File: config.mk
export PLATFORM = asap7
export DESIGN_NAME = hex_display_ctrl
export DESIGN_NICKNAME = d
export VERILOG_FILES = /design/src/rtl/hex_display_ctrl.sv
export SDC_FILE = /design/constraint.sdc
export NUM_CORES = 1
export LEC_CHECK = 0
export BUFFER_PORTS_ARGS = -buffer_cell BUFx4_ASAP7_75t_R
export CAP_MARGIN = 20
export CORE_ASPECT_RATIO = 0.9
export CORE_MARGIN = 2.5
export CORE_UTILIZATION = 53
export CORNER = TC
export CTS_CLUSTER_DIAMETER = 20
export DETAILED_ROUTE_END_ITERATION = 10
export PLACE_DENSITY = 0.78
export SLEW_MARGIN = 20
export SYNTH_ARGS = -nofsm -noshare
export SYNTH_HDL_FRONTEND = slang
export SYNTH_SLANG_ARGS = --single-unit
File: constraint.sdc
# times in ps, capacitances in fF
create_clock -name clk -period 336 [get_ports clk]
set_input_delay 100.8 -clock clk [delete_from_list [all_inputs] [get_ports clk]]
set_output_delay 100.8 -clock clk [all_outputs]
set_load 2 [all_outputs]
File: src/rtl/hex_display_ctrl.sv
// hex_display_ctrl: latches a GPIO word and drives NUM_DIGITS registered seven-segment digits (ports: clk, rst async active-low, load/data_in/mode/digit_en capture, seg_out {g..a} per digit, shown_val after rotation, blink_phase)
module hex_display_ctrl #(
  parameter int NUM_DIGITS = 8,
  parameter int BLINK_DIV = 25_000_000,
  parameter bit SEG_ACTIVE_LOW = 1'b1
) (
  input  logic                    clk,
  input  logic                    rst,
  input  logic                    load,
  input  logic [4*NUM_DIGITS-1:0] data_in,
  input  logic [1:0]              mode,
  input  logic [NUM_DIGITS-1:0]   digit_en,
  output logic [7*NUM_DIGITS-1:0] seg_out,
  output logic [4*NUM_DIGITS-1:0] shown_val,
  output logic                    blink_phase
);
  localparam int cw = $clog2(BLINK_DIV);
  localparam logic [6:0] pol = SEG_ACTIVE_LOW ? 7'h00 : 7'h7F;
  localparam logic [6:0] blank = 7'h7F ^ pol;
  localparam logic [6:0] glyph [16] = '{7'h40, 7'h79, 7'h24, 7'h30, 7'h19, 7'h12, 7'h02, 7'h78,
                                        7'h00, 7'h10, 7'h08, 7'h03, 7'h46, 7'h21, 7'h06, 7'h0E};
  logic [4*NUM_DIGITS-1:0] val_q;
  logic [1:0]              mode_q;
  logic [NUM_DIGITS-1:0]   en_q;
  logic [cw-1:0]           cnt;
  logic                    load_d;
  logic                    wrap;
  logic                    tick;
  logic                    lz_run;
  logic [4*NUM_DIGITS-1:0] rot;
  logic [7*NUM_DIGITS-1:0] seg_d;
  assign wrap = cnt == cw'(BLINK_DIV - 1);
  assign tick = wrap && !load;
  assign rot = (shown_val << 4) | (shown_val >> (4 * NUM_DIGITS - 4));
  // lz_run stays high while every digit from the top down to i is zero
  always_comb begin
    lz_run = 1'b1;
    seg_d = '0;
    for (int i = NUM_DIGITS - 1; i >= 0; i--) begin
      lz_run = lz_run && shown_val[4*i+:4] == 4'd0;
      seg_d[7*i+:7] = (!en_q[i] || (mode_q == 2'b10 && blink_phase) || (mode_q == 2'b01 && i != 0 && lz_run))
                      ? blank : glyph[shown_val[4*i+:4]] ^ pol;
    end
  end
  // shown_val follows val_q one cycle after a load, so a pending load overrides any rotation
  always_ff @(posedge clk or negedge rst) begin
    if (!rst) begin
      val_q <= '0;
      mode_q <= 2'b00;
      en_q <= '1;
      cnt <= '0;
      blink_phase <= 1'b0;
      load_d <= 1'b0;
      shown_val <= '0;
      seg_out <= {NUM_DIGITS{blank}};
    end else begin
      load_d <= load;
      if (load) begin
        val_q <= data_in;
        mode_q <= mode;
        en_q <= digit_en;
        cnt <= '0;
        blink_phase <= 1'b0;
      end else begin
        cnt <= wrap ? '0 : cnt + 1'b1;
        blink_phase <= blink_phase ^ wrap;
      end
      shown_val <= load_d ? val_q : (tick && mode_q == 2'b11) ? rot : shown_val;
      seg_out <= seg_d;
    end
  end
endmodule

After elaboration in Yosys (flattened, before gate mapping). Memories as Yosys holds them, arrays and structs flattened. Cells that the tools add are included.

Flip-flop bits (word level): 157. Memory bits (read-only): 896. Bits of input ports: 45. Output and inout bits: 89. Word-level logic and storage cells: 116. Memories: 8.

Memories: (name not given) (depth 16, bits a word 7, read ports 1, clocked after memory_dff 0, wr ports 0, RTL line 42) `? blank : glyph[shown_val[4*i+:4]] ^ pol;`; (name not given) (depth 16, bits a word 7, read ports 1, clocked after memory_dff 0, wr ports 0, RTL line 42); (name not given) (depth 16, bits a word 7, read ports 1, clocked after memory_dff 0, wr ports 0, RTL line 42); (name not given) (depth 16, bits a word 7, read ports 1, clocked after memory_dff 0, wr ports 0, RTL line 42); (name not given) (depth 16, bits a word 7, read ports 1, clocked after memory_dff 0, wr ports 0, RTL line 42); (name not given) (depth 16, bits a word 7, read ports 1, clocked after memory_dff 0, wr ports 0, RTL line 42); +2 memories.

Add/subtract/negate cells: 1. $lt $le $gt $ge: 8. Equal/unequal tests: 4. Muxes and demuxes: 29. Bitwise gates (word level): 10. Reduce and logical (&&, ||, !) cells: 48.

Operators by type and width (count): 7-bit two-way mux (24); 32-bit two-way mux (2); 25-bit two-way mux (2); 5-bit greater-or-equal comparator, second input constant (8); 4-bit inverter with 5-bit output (8); 32-bit by 4-bit OR with 32-bit output (1); 4-bit logical NOT (7); 25-bit by 1-bit adder with 25-bit output, second input constant (1); 25-bit equality test, second input constant (1); 1-bit logical AND (16); 1-bit logical OR (15); 1-bit logical NOT (9); 2-bit equality test, second input constant (2); 2-bit by 1-bit equality test with 1-bit output, second input constant (1); 2-bit nonzero test (1); 1-bit two-way mux (1); 1-bit XOR (1).

Depth between registers and ports, before layout. Gate-level depths: netlist of the first run.

Depth after elaboration: 10. Gate-level depth with buffers: 8. Mapped depth without buffers: 5.

Least setup slack after synthesis of the first run. No wires, ideal clock.

Path kind: register to register. From: register cnt[0]. To: register cnt[19]. Setup time: 19.9 ps. Data arrival time: 305.3 ps. Data required time: 316.1 ps. Setup slack: 10.9 ps. Stages on the path, launching flop included: 8. Path buffers: 2. Clock period less this slack: 325.1 ps. Path through: DFFASRHQNx1 OR5x1 BUFx6f OR4x2 BUFx6f OR4x1 NAND2x1 AND3x2.

Word-level cells in the longest chain between the ends: 3. Elaborated cells on any way between the ends: 4. Classes of those cells: add/sub: 1; eq/ne: 1; mux: 2.

Ends and longest elaborated chain: from (decl) (RTL line 25) `logic [cw-1:0] cnt;`; from (signal assigned) (RTL line 65) `cnt <= wrap ? '0 : cnt + 1'b1;`; 25-bit by 1-bit adder with 25-bit output or 25-bit equality test (tied branches) (RTL line 65, 32); 25-bit two-way mux (*) (RTL line 65); 25-bit two-way mux (*) (RTL line 58) `if (load) begin`.

Mark *: on every way between the ends. The rest lies on a longest branch, timed or not. A chain may end at the register's enable or synchronous reset.

Worst setup path in the final report of the first run.
From: register cnt[0]. To: register cnt[18].

Same word-level chain as after synthesis.

==> results of run 1 <==
-- flip-flops by register name, indices dropped and copies added, names as in the netlist --
signal / count
seg_out: 56
shown_val: 32
val_q: 32
cnt: 25
en_q: 8
mode_q: 2
blink_phase: 1
load_d: 1
-- cell families (layout without fill, tap and decap cells) --
family	after synthesis	count (layout)	synth area share, %
AOI/OAI and AO/OA	180	180	16.7
xor gates and xnor gates	15	15	1.99
adders and majority gates	8	8	0.869
buffers and inverters	191	369	8.43
DFF	157	157	49.3
other	1	157	0.0362
and+or+nand+nor	308	308	22.7
-- cell usage after synthesis, drive strengths merged --
library cell	instances
AND5	3
OR2	23
DFFASRHQN	157
NAND2	14
AO21	82
AO32	8
OR4	14
OA211	1
AND4	7
OR3	36
AND3	74
AO221	60
OA21	17
AOI21	1
OR5	2
OAI22	1
XOR2	6
TIEHI	1
NOR2	33
OAI21	9
AND2	102
AOI211	1
MAJ	8
BUF	57
XNOR2	9
INV	134
-- what timing repair did --
item                                    CTS  global route
hold buffers                              0             0
endpoints found under the setup margin   16            22
gates resized for setup                  15            19
setup buffers                             7            17
endpoints found under the hold margin     0             0
pin swaps                                 0             1
-- power by group --
part	leakage, nW	switching, W	total, W	internal (W)
logic	75.7	0.000206	0.000430	0.000223
clock network	7.41	0.000212	0.000497	0.000285
registers	27.4	0.0000232	0.000523	0.000499
total	110	0.000442	0.00145	0.00101
-- cell type report --
type	count	share of cell area, %
flip-flops and latches	157	39.1
multi-input cells	511	33.5
repair buffers	203	13.4
tie cells	157	4.51
inverters	134	4.11
clock buffers	25	3.01
well taps	104	1.99
clock inverters	7	0.412
-- routing by layer --
layer / up-vias / global-route usage, % / wire length [µm]
M6: 0 / 0 / 0
M3: 623 / 15.5 / 1300
M4: 94 / 3.54 / 347
M2: 4827 / 16.6 / 871
M5: 0 / 2.53 / 122
M7: - / 0 / 0
M1: 3378 / - / -
-- how the worst max path moves through the flow --
stage,start,endpoint,slack [ps]
final,cnt[0],cnt[18],5
after global routing,cnt[0],cnt[23],-0.5
after CTS,shown_val[12],shown_val[12],0.6
after detailed placement,cnt[1],cnt[17],9
after global placement,cnt[0],cnt[17],10
after floorplan,cnt[0],cnt[19],11
-- cell usage in the layout (no fill, tap or decap), types with 2 or more instances in the layout --
master	n
DFFASRHQNx1	157
TIEHIx1	157
BUFx4	132
INVx1	113
AND2x2	102
AO21x1	82
AND3x1	73
AO221x1	60
BUFx3	60
OR3x1	36
NOR2x1	33
OR2x2	23
BUFx10	18
OA21x2	17
INVx2	15
NAND2x1	14
OR4x1	12
XNOR2x2	9
OAI21x1	9
BUFx6f	9
MAJx2	8
AO32x1	8
INVx3	7
AND4x1	7
XOR2x2	6
BUFx8	5
INVx4	4
AND5x1	3
OR5x1	2
OR4x2	2
BUFx2	2
INVx5	2
-- per-stage QoR --
stage / setup slack [ps] / area (µm²) / std cells / TNS (ps)
2_1_floorplan: 10.9 / 128 / 1016 / 0
3_3_place_gp: 10.4 / 144 / 1242 / 0
3_5_place_dp: 8.96 / 144 / 1242 / 0
4_1_cts: 0.603 / 150 / 1281 / 0
5_1_grt: -0.494 / 152 / 1298 / -0.505
6_report: 5.47 / 152 / 1298 / 0
==> flow_summary.html, run 1 <==
<table>
<tr><th>Metric</th><th>Value</th></tr>
<tr><th colspan="2">Timing</th></tr>
<tr><td>Final Skew</td><td>5.29 ps</td></tr>
<tr><td>Maximum frequency from static timing analysis</td><td>3030 MHz</td></tr>
<tr><td>Worst rel slew slack</td><td>60.9%</td></tr>
<tr><td>Final hold vios</td><td>0</td></tr>
<tr><td>Final Max Slew Viols</td><td>0</td></tr>
<tr><td>Worst Hold Slack</td><td>29.9 ps</td></tr>
<tr><td>Final-report setup violation count</td><td>0</td></tr>
<tr><td>Final Cycle Share</td><td>98.4%</td></tr>
<tr><td>Crit path time final</td><td>331 ps</td></tr>
<tr><td>Tightest Pin Transition</td><td>125 ps</td></tr>
<tr><th colspan="2">Logic synthesis</th></tr>
<tr><td>Cells taking the most area after synthesis</td><td>DFFASRHQNx1 (49%), AND2x2 (7.4%), AO221x1 (7.2%), AO21x1 (5.9%), AND3x1 (5.3%)</td></tr>
<tr><td>Count of warnings emitted by yosys</td><td>1</td></tr>
<tr><td>Area share of the largest cell type after synthesis</td><td>49.3%</td></tr>
<tr><td>Average size of a mapped cell</td><td>0.141 µm²</td></tr>
<tr><td>Gate Count Post-Synth</td><td>860</td></tr>
<tr><td>Post-Synthesis Cell Area</td><td>121 µm²</td></tr>
<tr><td>Sequential fraction of the synthesis area</td><td>49.3%</td></tr>
<tr><td>Count of cell types in the netlist</td><td>30</td></tr>
<tr><td>Register bit count reported by yosys</td><td>~160</td></tr>
<tr><td>Yosys top cell by area</td><td>DFFASRHQNx1</td></tr>
<tr><th colspan="2">Cells and area</th></tr>
<tr><td>Number of fillers in the final layout</td><td>approximately 1200</td></tr>
<tr><td>Nets</td><td>1226</td></tr>
<tr><td>Storage element area</td><td>59.5 µm²</td></tr>
<tr><td>Layout cell share with drive strength beyond 1</td><td>35.6%</td></tr>
<tr><td>Synthesis-to-finish area growth</td><td>26.1%</td></tr>
<tr><td>Total area of multi-input combinational cells</td><td>51.1 µm²</td></tr>
<tr><td>Count of inserted antenna diode cells</td><td>0</td></tr>
<tr><td>Final Util</td><td>68.3%</td></tr>
<tr><th colspan="2">Die</th></tr>
<tr><td>Initial cell density of the core</td><td>a little over half</td></tr>
<tr><td>Die width</td><td>20.9 µm</td></tr>
<tr><td>Number of placement rows</td><td>52</td></tr>
<tr><td>Die Y-Extent</td><td>19.3 µm</td></tr>
<tr><td>Die area</td><td>404 µm²</td></tr>
<tr><td>Core box area</td><td>223 µm²</td></tr>
<tr><td>Number of top-level pins</td><td>134</td></tr>
<tr><th colspan="2">Route</th></tr>
<tr><td>Post-detailed-route via-to-cell ratio</td><td>a little under 7</td></tr>
<tr><td>Routed wire length</td><td>approximately 2600 µm</td></tr>
<tr><td>Drt pass-1 iters</td><td>4</td></tr>
<tr><td>Number of vias after detailed routing</td><td>8922</td></tr>
<tr><td>ANT nets after route</td><td>0</td></tr>
<tr><td>Count of routing violations after the opening detailed-route iteration</td><td>432</td></tr>
<tr><td>DRC violation count after routing</td><td>0</td></tr>
<tr><td>Average routed wire per standard cell</td><td>roughly 2.0 µm</td></tr>
<tr><th colspan="2">Place</th></tr>
<tr><td>Estimated wirelength of the detail-placed design</td><td>2020 µm</td></tr>
<tr><td>Weighted congestion at the end of routability-driven global placement</td><td>~0.56</td></tr>
<tr><td>Number of port buffers</td><td>133</td></tr>
<tr><th colspan="2">Setup path</th></tr>
<tr><td>Slowest stage cell on the critical path</td><td>OR5x1</td></tr>
<tr><td>Worst EP required</td><td>roughly 400 ps</td></tr>
<tr><td>Kind of cell adding the most delay to the critical path</td><td>simple AND/OR/NAND/NOR gates</td></tr>
<tr><td>Reg-to-Reg End</td><td>cnt[18]</td></tr>
<tr><td>Arrival time at the worst endpoint</td><td>395 ps</td></tr>
<tr><td>Setup slack of the most critical reg-to-reg path</td><td>5 ps</td></tr>
<tr><td>Crit-path max cell delay</td><td>75 ps</td></tr>
<tr><td>Worst setup EP type</td><td>flop</td></tr>
<tr><td>Number of cells traversed by the worst register-to-register path</td><td>6</td></tr>
<tr><td>Type of element launching the critical path</td><td>flop</td></tr>
<tr><td>Cell depth of the worst setup path</td><td>6</td></tr>
<tr><td>Kind of critical path</td><td>flop to flop</td></tr>
<tr><td>Max FO, Critical Path</td><td>11</td></tr>
<tr><td>Buffering stage count on the worst path with inverters included</td><td>1</td></tr>
<tr><td>Startpoint of the most critical register-to-register path</td><td>cnt[0]</td></tr>
<tr><td>CP Cell Sequence</td><td>OR5x1, OR4x2, BUFx3, OR3x1, NAND2x1, AND3x1</td></tr>
<tr><th colspan="2">Global routing</th></tr>
<tr><td>Maximum number of pins on one net before global-route repair</td><td>53</td></tr>
<tr><td>Vias in the first global route</td><td>about 8000</td></tr>
<tr><td>Residual overflow from global routing</td><td>0</td></tr>
<tr><td>Total routing resource utilization after global routing</td><td>7.79%</td></tr>
<tr><td>First-pass GRT wire length</td><td>4060 µm</td></tr>
<tr><th colspan="2">Pwr</th></tr>
<tr><td>Leakage</td><td>110 nW</td></tr>
<tr><td>Power density relative to cell area</td><td>9520 mW/mm²</td></tr>
<tr><td>Total power draw</td><td>0.00145 W</td></tr>
<tr><td>Max VDD drop</td><td>5400 µV</td></tr>
<tr><th colspan="2">Clocking</th></tr>
<tr><td>CTS root buf</td><td>BUFx4</td></tr>
<tr><td>Clock Latency Late Sink</td><td>approximately 85 ps</td></tr>
<tr><td>CTS Buf Count</td><td>17</td></tr>
<tr><td>CTS tree</td><td>done</td></tr>
<tr><td>Number of levels the H-tree was split into</td><td>4</td></tr>
<tr><td>Number of buffers on the longest clock path</td><td>2</td></tr>
<tr><td>Clock-pin slew reported for the worst setup and hold paths after clock tree synthesis</td><td>16 ps</td></tr>
<tr><td>Clock sinks</td><td>about 160</td></tr>
<tr><th colspan="2">Worst hold path</th></tr>
<tr><td>Class of the tightest hold or removal check</td><td>input pin to asynchronous set/reset pin</td></tr>
<tr><th colspan="2">Flow run</th></tr>
<tr><td>Number of violations of the max-capacitance limit</td><td>0</td></tr>
<tr><th colspan="2">Outcome</th></tr>
<tr><td>Status</td><td>finished, final reports clean</td></tr>
</table>
(Power assumes the default switching activity.)
==> run 2: changes to the inputs <==
--- a/config.mk
+++ b/config.mk
@@ -5,6 +5,7 @@
 export SDC_FILE = /design/constraint.sdc
 export NUM_CORES = 1
 export LEC_CHECK = 0
+export ABC_AREA = 1
 export BUFFER_PORTS_ARGS = -buffer_cell BUFx4_ASAP7_75t_R
 export CAP_MARGIN = 20
 export CORE_ASPECT_RATIO = 0.9
@@ -13,7 +14,8 @@
 export CORNER = TC
 export CTS_CLUSTER_DIAMETER = 20
 export DETAILED_ROUTE_END_ITERATION = 10
-export PLACE_DENSITY = 0.78
+export PLACE_DENSITY = 0.77
+export SKIP_CTS_REPAIR_TIMING = 1
 export SLEW_MARGIN = 20
 export SYNTH_ARGS = -nofsm -noshare
 export SYNTH_HDL_FRONTEND = slang
==> run 2 against run 1 <==
  * Cell area up 10%
  * Non-clock buffer count rose by 15
  * Via count grew 7.0%
  * Count of clock-buffer cells in the layout down 4
  * Critical path depth shrank 4
  * Sequential power increased by 5.9%
  * Combinational power rose by 27%
  * Hold slack got worse by 16 ps
  * Critical path type is now flop to output port
  * Largest power group unchanged
==> flow_summary.html, run 2 <==
<table>
<tr><th>Metric</th><th>Value</th></tr>
<tr><th colspan="2">Pwr</th></tr>
<tr><td>Max VDD drop</td><td>4280 µV (-21%)</td></tr>
<tr><td>Leakage</td><td>119 nW (+7.9%)</td></tr>
<tr><td>Power density relative to cell area</td><td>9360 mW/mm² (-1.6%)</td></tr>
<tr><th colspan="2">Logic synthesis</th></tr>
<tr><td>Sequential fraction of the synthesis area</td><td>43.7% (-5.5 points)</td></tr>
<tr><td>Average size of a mapped cell</td><td>0.137 µm² (-2.4%)</td></tr>
<tr><td>Count of warnings emitted by yosys</td><td>1 (unchanged)</td></tr>
<tr><td>Commonest register cell after synthesis</td><td>DFFASRHQNx1</td></tr>
<tr><td>Gate Count Post-Synth</td><td>993 (+15%)</td></tr>
<tr><td>Area share of xor/xnor cells in the synthesized design</td><td>0% (-2.0 points)</td></tr>
<tr><td>Fraction of the mapped netlist area in adder cells</td><td>0% (-0.87 points)</td></tr>
<tr><td>Register bit count reported by yosys</td><td>157 (unchanged)</td></tr>
<tr><td>Dominant combinational cell family by area after synthesis</td><td>simple AND/OR/NAND/NOR gates</td></tr>
<tr><td>Fraction of registers with async set/reset</td><td>100% (unchanged)</td></tr>
<tr><td>Post-synthesis simple-gate area fraction</td><td>30.5% (+7.8 points)</td></tr>
<tr><td>Most frequent cells after synthesis</td><td>DFFASRHQNx1 (157), NOR2x1 (136), INVx1 (133), AO21x1 (120), NAND2x1 (106)</td></tr>
<tr><td>Post-Synthesis Cell Area</td><td>136 µm² (+13%)</td></tr>
<tr><td>Most common cell in the netlist</td><td>DFFASRHQNx1</td></tr>
<tr><td>Cells taking the most area after synthesis</td><td>DFFASRHQNx1 (44%), NOR2x1 (8.7%), AO21x1 (7.7%), NAND2x1 (6.8%), NAND3x1 (6.5%)</td></tr>
<tr><td>Yosys top cell by area</td><td>DFFASRHQNx1</td></tr>
<tr><td>Post-synthesis compound-gate area fraction</td><td>17.3% (+0.55 points)</td></tr>
<tr><td>Count of cell types in the netlist</td><td>35 (+17%)</td></tr>
<tr><td>Area share of the largest cell type after synthesis</td><td>43.7% (-5.5 points)</td></tr>
<tr><th colspan="2">Global routing</th></tr>
<tr><td>Total routing resource utilization after global routing</td><td>7.67% (-0.12 points)</td></tr>
<tr><td>First-pass GRT wire length</td><td>4420 µm (+8.7%)</td></tr>
<tr><td>Maximum number of pins on one net before global-route repair</td><td>85 (+60%)</td></tr>
<tr><td>Residual overflow from global routing</td><td>0 (unchanged)</td></tr>
<tr><td>Vias in the first global route</td><td>8487 (+8.3%)</td></tr>
<tr><th colspan="2">Route</th></tr>
<tr><td>ANT nets after route</td><td>0 (unchanged)</td></tr>
<tr><td>Number of vias after detailed routing</td><td>9546 (+7.0%)</td></tr>
<tr><td>Routed length on M4</td><td>305 µm (-12%)</td></tr>
<tr><td>Post-detailed-route via-to-cell ratio</td><td>6.56 (-4.6%)</td></tr>
<tr><td>Average routed wire per standard cell</td><td>1.98 µm (-2.9%)</td></tr>
<tr><td>Routed M2 length</td><td>1000 µm (+15%)</td></tr>
<tr><td>Drt pass-1 iters</td><td>4 (unchanged)</td></tr>
<tr><td>WL M3</td><td>1450 µm (+12%)</td></tr>
<tr><td>Routed wire length</td><td>2880 µm (+8.9%)</td></tr>
<tr><td>Count of routing violations after the opening detailed-route iteration</td><td>207 (-52%)</td></tr>
<tr><td>DRC violation count after routing</td><td>0 (unchanged)</td></tr>
<tr><th colspan="2">Setup path</th></tr>
<tr><td>Arrival time at the worst endpoint</td><td>228 ps (-167 ps)</td></tr>
<tr><td>Startpoint of the most critical register-to-register path</td><td>cnt[18]</td></tr>
<tr><td>Kind of critical path</td><td>flop to output port</td></tr>
<tr><td>Worst setup EP type</td><td>output port</td></tr>
<tr><td>Max FO, Critical Path</td><td>8 (-3)</td></tr>
<tr><td>Worst EP required</td><td>235 ps (-165 ps)</td></tr>
<tr><td>Type of element launching the critical path</td><td>flop</td></tr>
<tr><td>Reg-to-Reg End</td><td>shown_val[25]</td></tr>
<tr><td>Setup slack of the most critical reg-to-reg path</td><td>15 ps (+10 ps)</td></tr>
<tr><td>Number of cells traversed by the worst register-to-register path</td><td>9 (+3)</td></tr>
<tr><td>Timing endpoint of the critical path</td><td>shown_val[25]</td></tr>
<tr><td>Start point of the critical path</td><td>shown_val[25]</td></tr>
<tr><th colspan="2">Cells and area</th></tr>
<tr><td>Flip-flop count of the largest register after layout</td><td>56 (unchanged)</td></tr>
<tr><td>Number of fillers in the final layout</td><td>1296 (+12%)</td></tr>
<tr><td>Post-route cell area</td><td>168 µm² (+10%)</td></tr>
<tr><td>Layout cell share with drive strength beyond 1</td><td>26.3% (-9.3 points)</td></tr>
<tr><td>Nets</td><td>1377 (+12%)</td></tr>
<tr><td>Synthesis-to-finish area growth</td><td>23.6%</td></tr>
<tr><td>Final Instance Count excl. Fillers</td><td>1455 (+12%)</td></tr>
<tr><td>Count of inserted antenna diode cells</td><td>0 (unchanged)</td></tr>
<tr><td>Largest Register</td><td>seg_out</td></tr>
<tr><td>Leading cell types in the layout, fill and taps excluded</td><td>DFFASRHQNx1 (157), TIEHIx1 (157), NOR2x1 (136), BUFx4 (132), AO21x1 (120)</td></tr>
<tr><td>Top Registers</td><td>seg_out x56, shown_val x32, val_q x32</td></tr>
<tr><th colspan="2">Timing</th></tr>
<tr><td>Final Max Slew Viols</td><td>0 (unchanged)</td></tr>
<tr><td>Final hold vios</td><td>0 (unchanged)</td></tr>
<tr><td>Crit path time final</td><td>329 ps (-1.86 ps)</td></tr>
<tr><td>Worst Hold Slack</td><td>13.9 ps (-16.0 ps)</td></tr>
<tr><td>Final Cycle Share</td><td>97.8% (-0.55 points)</td></tr>
<tr><td>Final Skew</td><td>5.76 ps (+0.474 ps)</td></tr>
<tr><td>Tightest Pin Transition</td><td>181 ps (+55.7 ps)</td></tr>
<tr><td>Maximum frequency from static timing analysis</td><td>3040 MHz (+0.57%)</td></tr>
<tr><td>Setup repair after global routing missed its margin</td><td>yes</td></tr>
<tr><td>Worst rel slew slack</td><td>43.4% (-17 points)</td></tr>
<tr><td>Final-report setup violation count</td><td>0 (unchanged)</td></tr>
<tr><th colspan="2">Die</th></tr>
<tr><td>Die area</td><td>442 µm² (+9.4%)</td></tr>
<tr><td>Die Y-Extent</td><td>20.2 µm (+4.6%)</td></tr>
<tr><td>Number of placement rows</td><td>55 (+5.8%)</td></tr>
<tr><td>Core box area</td><td>250 µm² (+12%)</td></tr>
<tr><td>Number of top-level pins</td><td>134 (unchanged)</td></tr>
<tr><td>Die width</td><td>21.9 µm (+4.7%)</td></tr>
<tr><td>Initial cell density of the core</td><td>54.4% (+0.20 points)</td></tr>
<tr><th colspan="2">Clocking</th></tr>
<tr><td>Clock sinks</td><td>157 (unchanged)</td></tr>
<tr><td>Number of buffers on the longest clock path</td><td>2 (unchanged)</td></tr>
<tr><td>Number of levels the H-tree was split into</td><td>4 (unchanged)</td></tr>
<tr><td>CTS root buf</td><td>BUFx4</td></tr>
<tr><td>Clock-pin slew reported for the worst setup and hold paths after clock tree synthesis</td><td>16 ps (about the same)</td></tr>
<tr><td>Clock Latency Late Sink</td><td>85 ps (about the same)</td></tr>
<tr><td>CTS Buf Count</td><td>17 (unchanged)</td></tr>
<tr><td>CTS tree</td><td>done</td></tr>
<tr><th colspan="2">Worst hold path</th></tr>
<tr><td>Class of the tightest hold or removal check</td><td>input pin to asynchronous set/reset pin</td></tr>
<tr><th colspan="2">Place</th></tr>
<tr><td>Weighted congestion at the end of routability-driven global placement</td><td>0.555 (-0.66%)</td></tr>
<tr><td>Estimated wirelength of the detail-placed design</td><td>2170 µm (+7.3%)</td></tr>
<tr><td>Number of port buffers</td><td>133 (unchanged)</td></tr>
<tr><td>Total instance count after detailed placement</td><td>1377 (+11%)</td></tr>
<tr><td>Placed Instance Area</td><td>159 µm² (+10%)</td></tr>
<tr><th colspan="2">Flow run</th></tr>
<tr><td>Number of violations of the max-capacitance limit</td><td>0 (unchanged)</td></tr>
<tr><th colspan="2">Outcome</th></tr>
<tr><td>Status</td><td>finished, final reports clean</td></tr>
</table>
==> run 2: cell count changes in the layout (fill, tap and decap cells not counted), moves of 42 or more <==
cell     before  now
AND2x2      102   21
AND3x1       73   31
AO221x1      60    1
NAND2x1      14  106
NAND3x1       0   55
NOR2x1       33  136
OAI21x1       9   54
==> run 2: worst min-delay path by stage <==
stage,startpoint,endpoint,cells after the start
finish,rst,seg_out[42],1
global route,rst,seg_out[42],1
CTS,rst,seg_out[42],1
detailed placement,cnt[9],cnt[9],2
global placement,cnt[9],cnt[9],2
floorplan,cnt[9],cnt[9],2
==> run 2: critical path, cell delays in order, from the launching register on <==
cell	delay, ps
DFFASRHQNx1	85
INVx3	33
BUFx6f	25
==> run 2: final cells by class <==
class                           instances  area, µm²  share of cell area [%]
Inverter                              146       6.95                    4.13
Sequential cell                       157       59.5                    35.4
Tie cell                              157       6.87                    4.08
Clock buffer                           21       3.86                    2.30
Multi-Input combinational cell        635       65.0                    38.6
Tap cell                              110       3.21                    1.91
Clock inverter                         11       1.24                   0.736
Timing Repair Buffer                  218       21.7                    12.9
==> run 2: per-stage QoR <==
stage | TNS, ps | utilization, % | total power (W) | worst slack, ps
2_1_floorplan | 0 | - | 0.000919 | 48.9
3_3_place_gp | 0 | 63.5 | 0.00107 | 29.4
3_5_place_dp | 0 | 63.5 | 0.00108 | 24.9
4_1_cts | -347 | 65.5 | 0.00155 | -32.1
5_1_grt | -6.61 | 67.3 | 0.00163 | -6.17
6_report | 0 | 67.3 | 0.00158 | 7.33
==> run 2: kinds of logic after synthesis <==
kind of cell           count (synthesis)
and+or+nand+nor                      402
other                                  1
AOI/OAI and AO/OA                    233
DFF                                  157
buffers and inverters                200
==> run 2: report_power, final <==
| group | internal, W | switching (W) | leakage [nW] |
|---|---|---|---|
| sequential | 0.000511 | 0.0000433 | 27.3 |
| combinational | 0.000262 | 0.000283 | 85.1 |
| clock | 0.000251 | 0.000225 | 6.89 |
| total | 0.00102 | 0.000552 | 119 |
==> run 2: per-layer routing <==
metal | up-vias | share of wire [%] | global-route usage, %
M7 | - | 0 | 0
M6 | 0 | 0 | 0
M5 | 0 | 3.9 | 2.16
M4 | 95 | 11 | 3.04
M3 | 570 | 50 | 15.5
M2 | 5182 | 35 | 16.7
M1 | 3699 | - | -
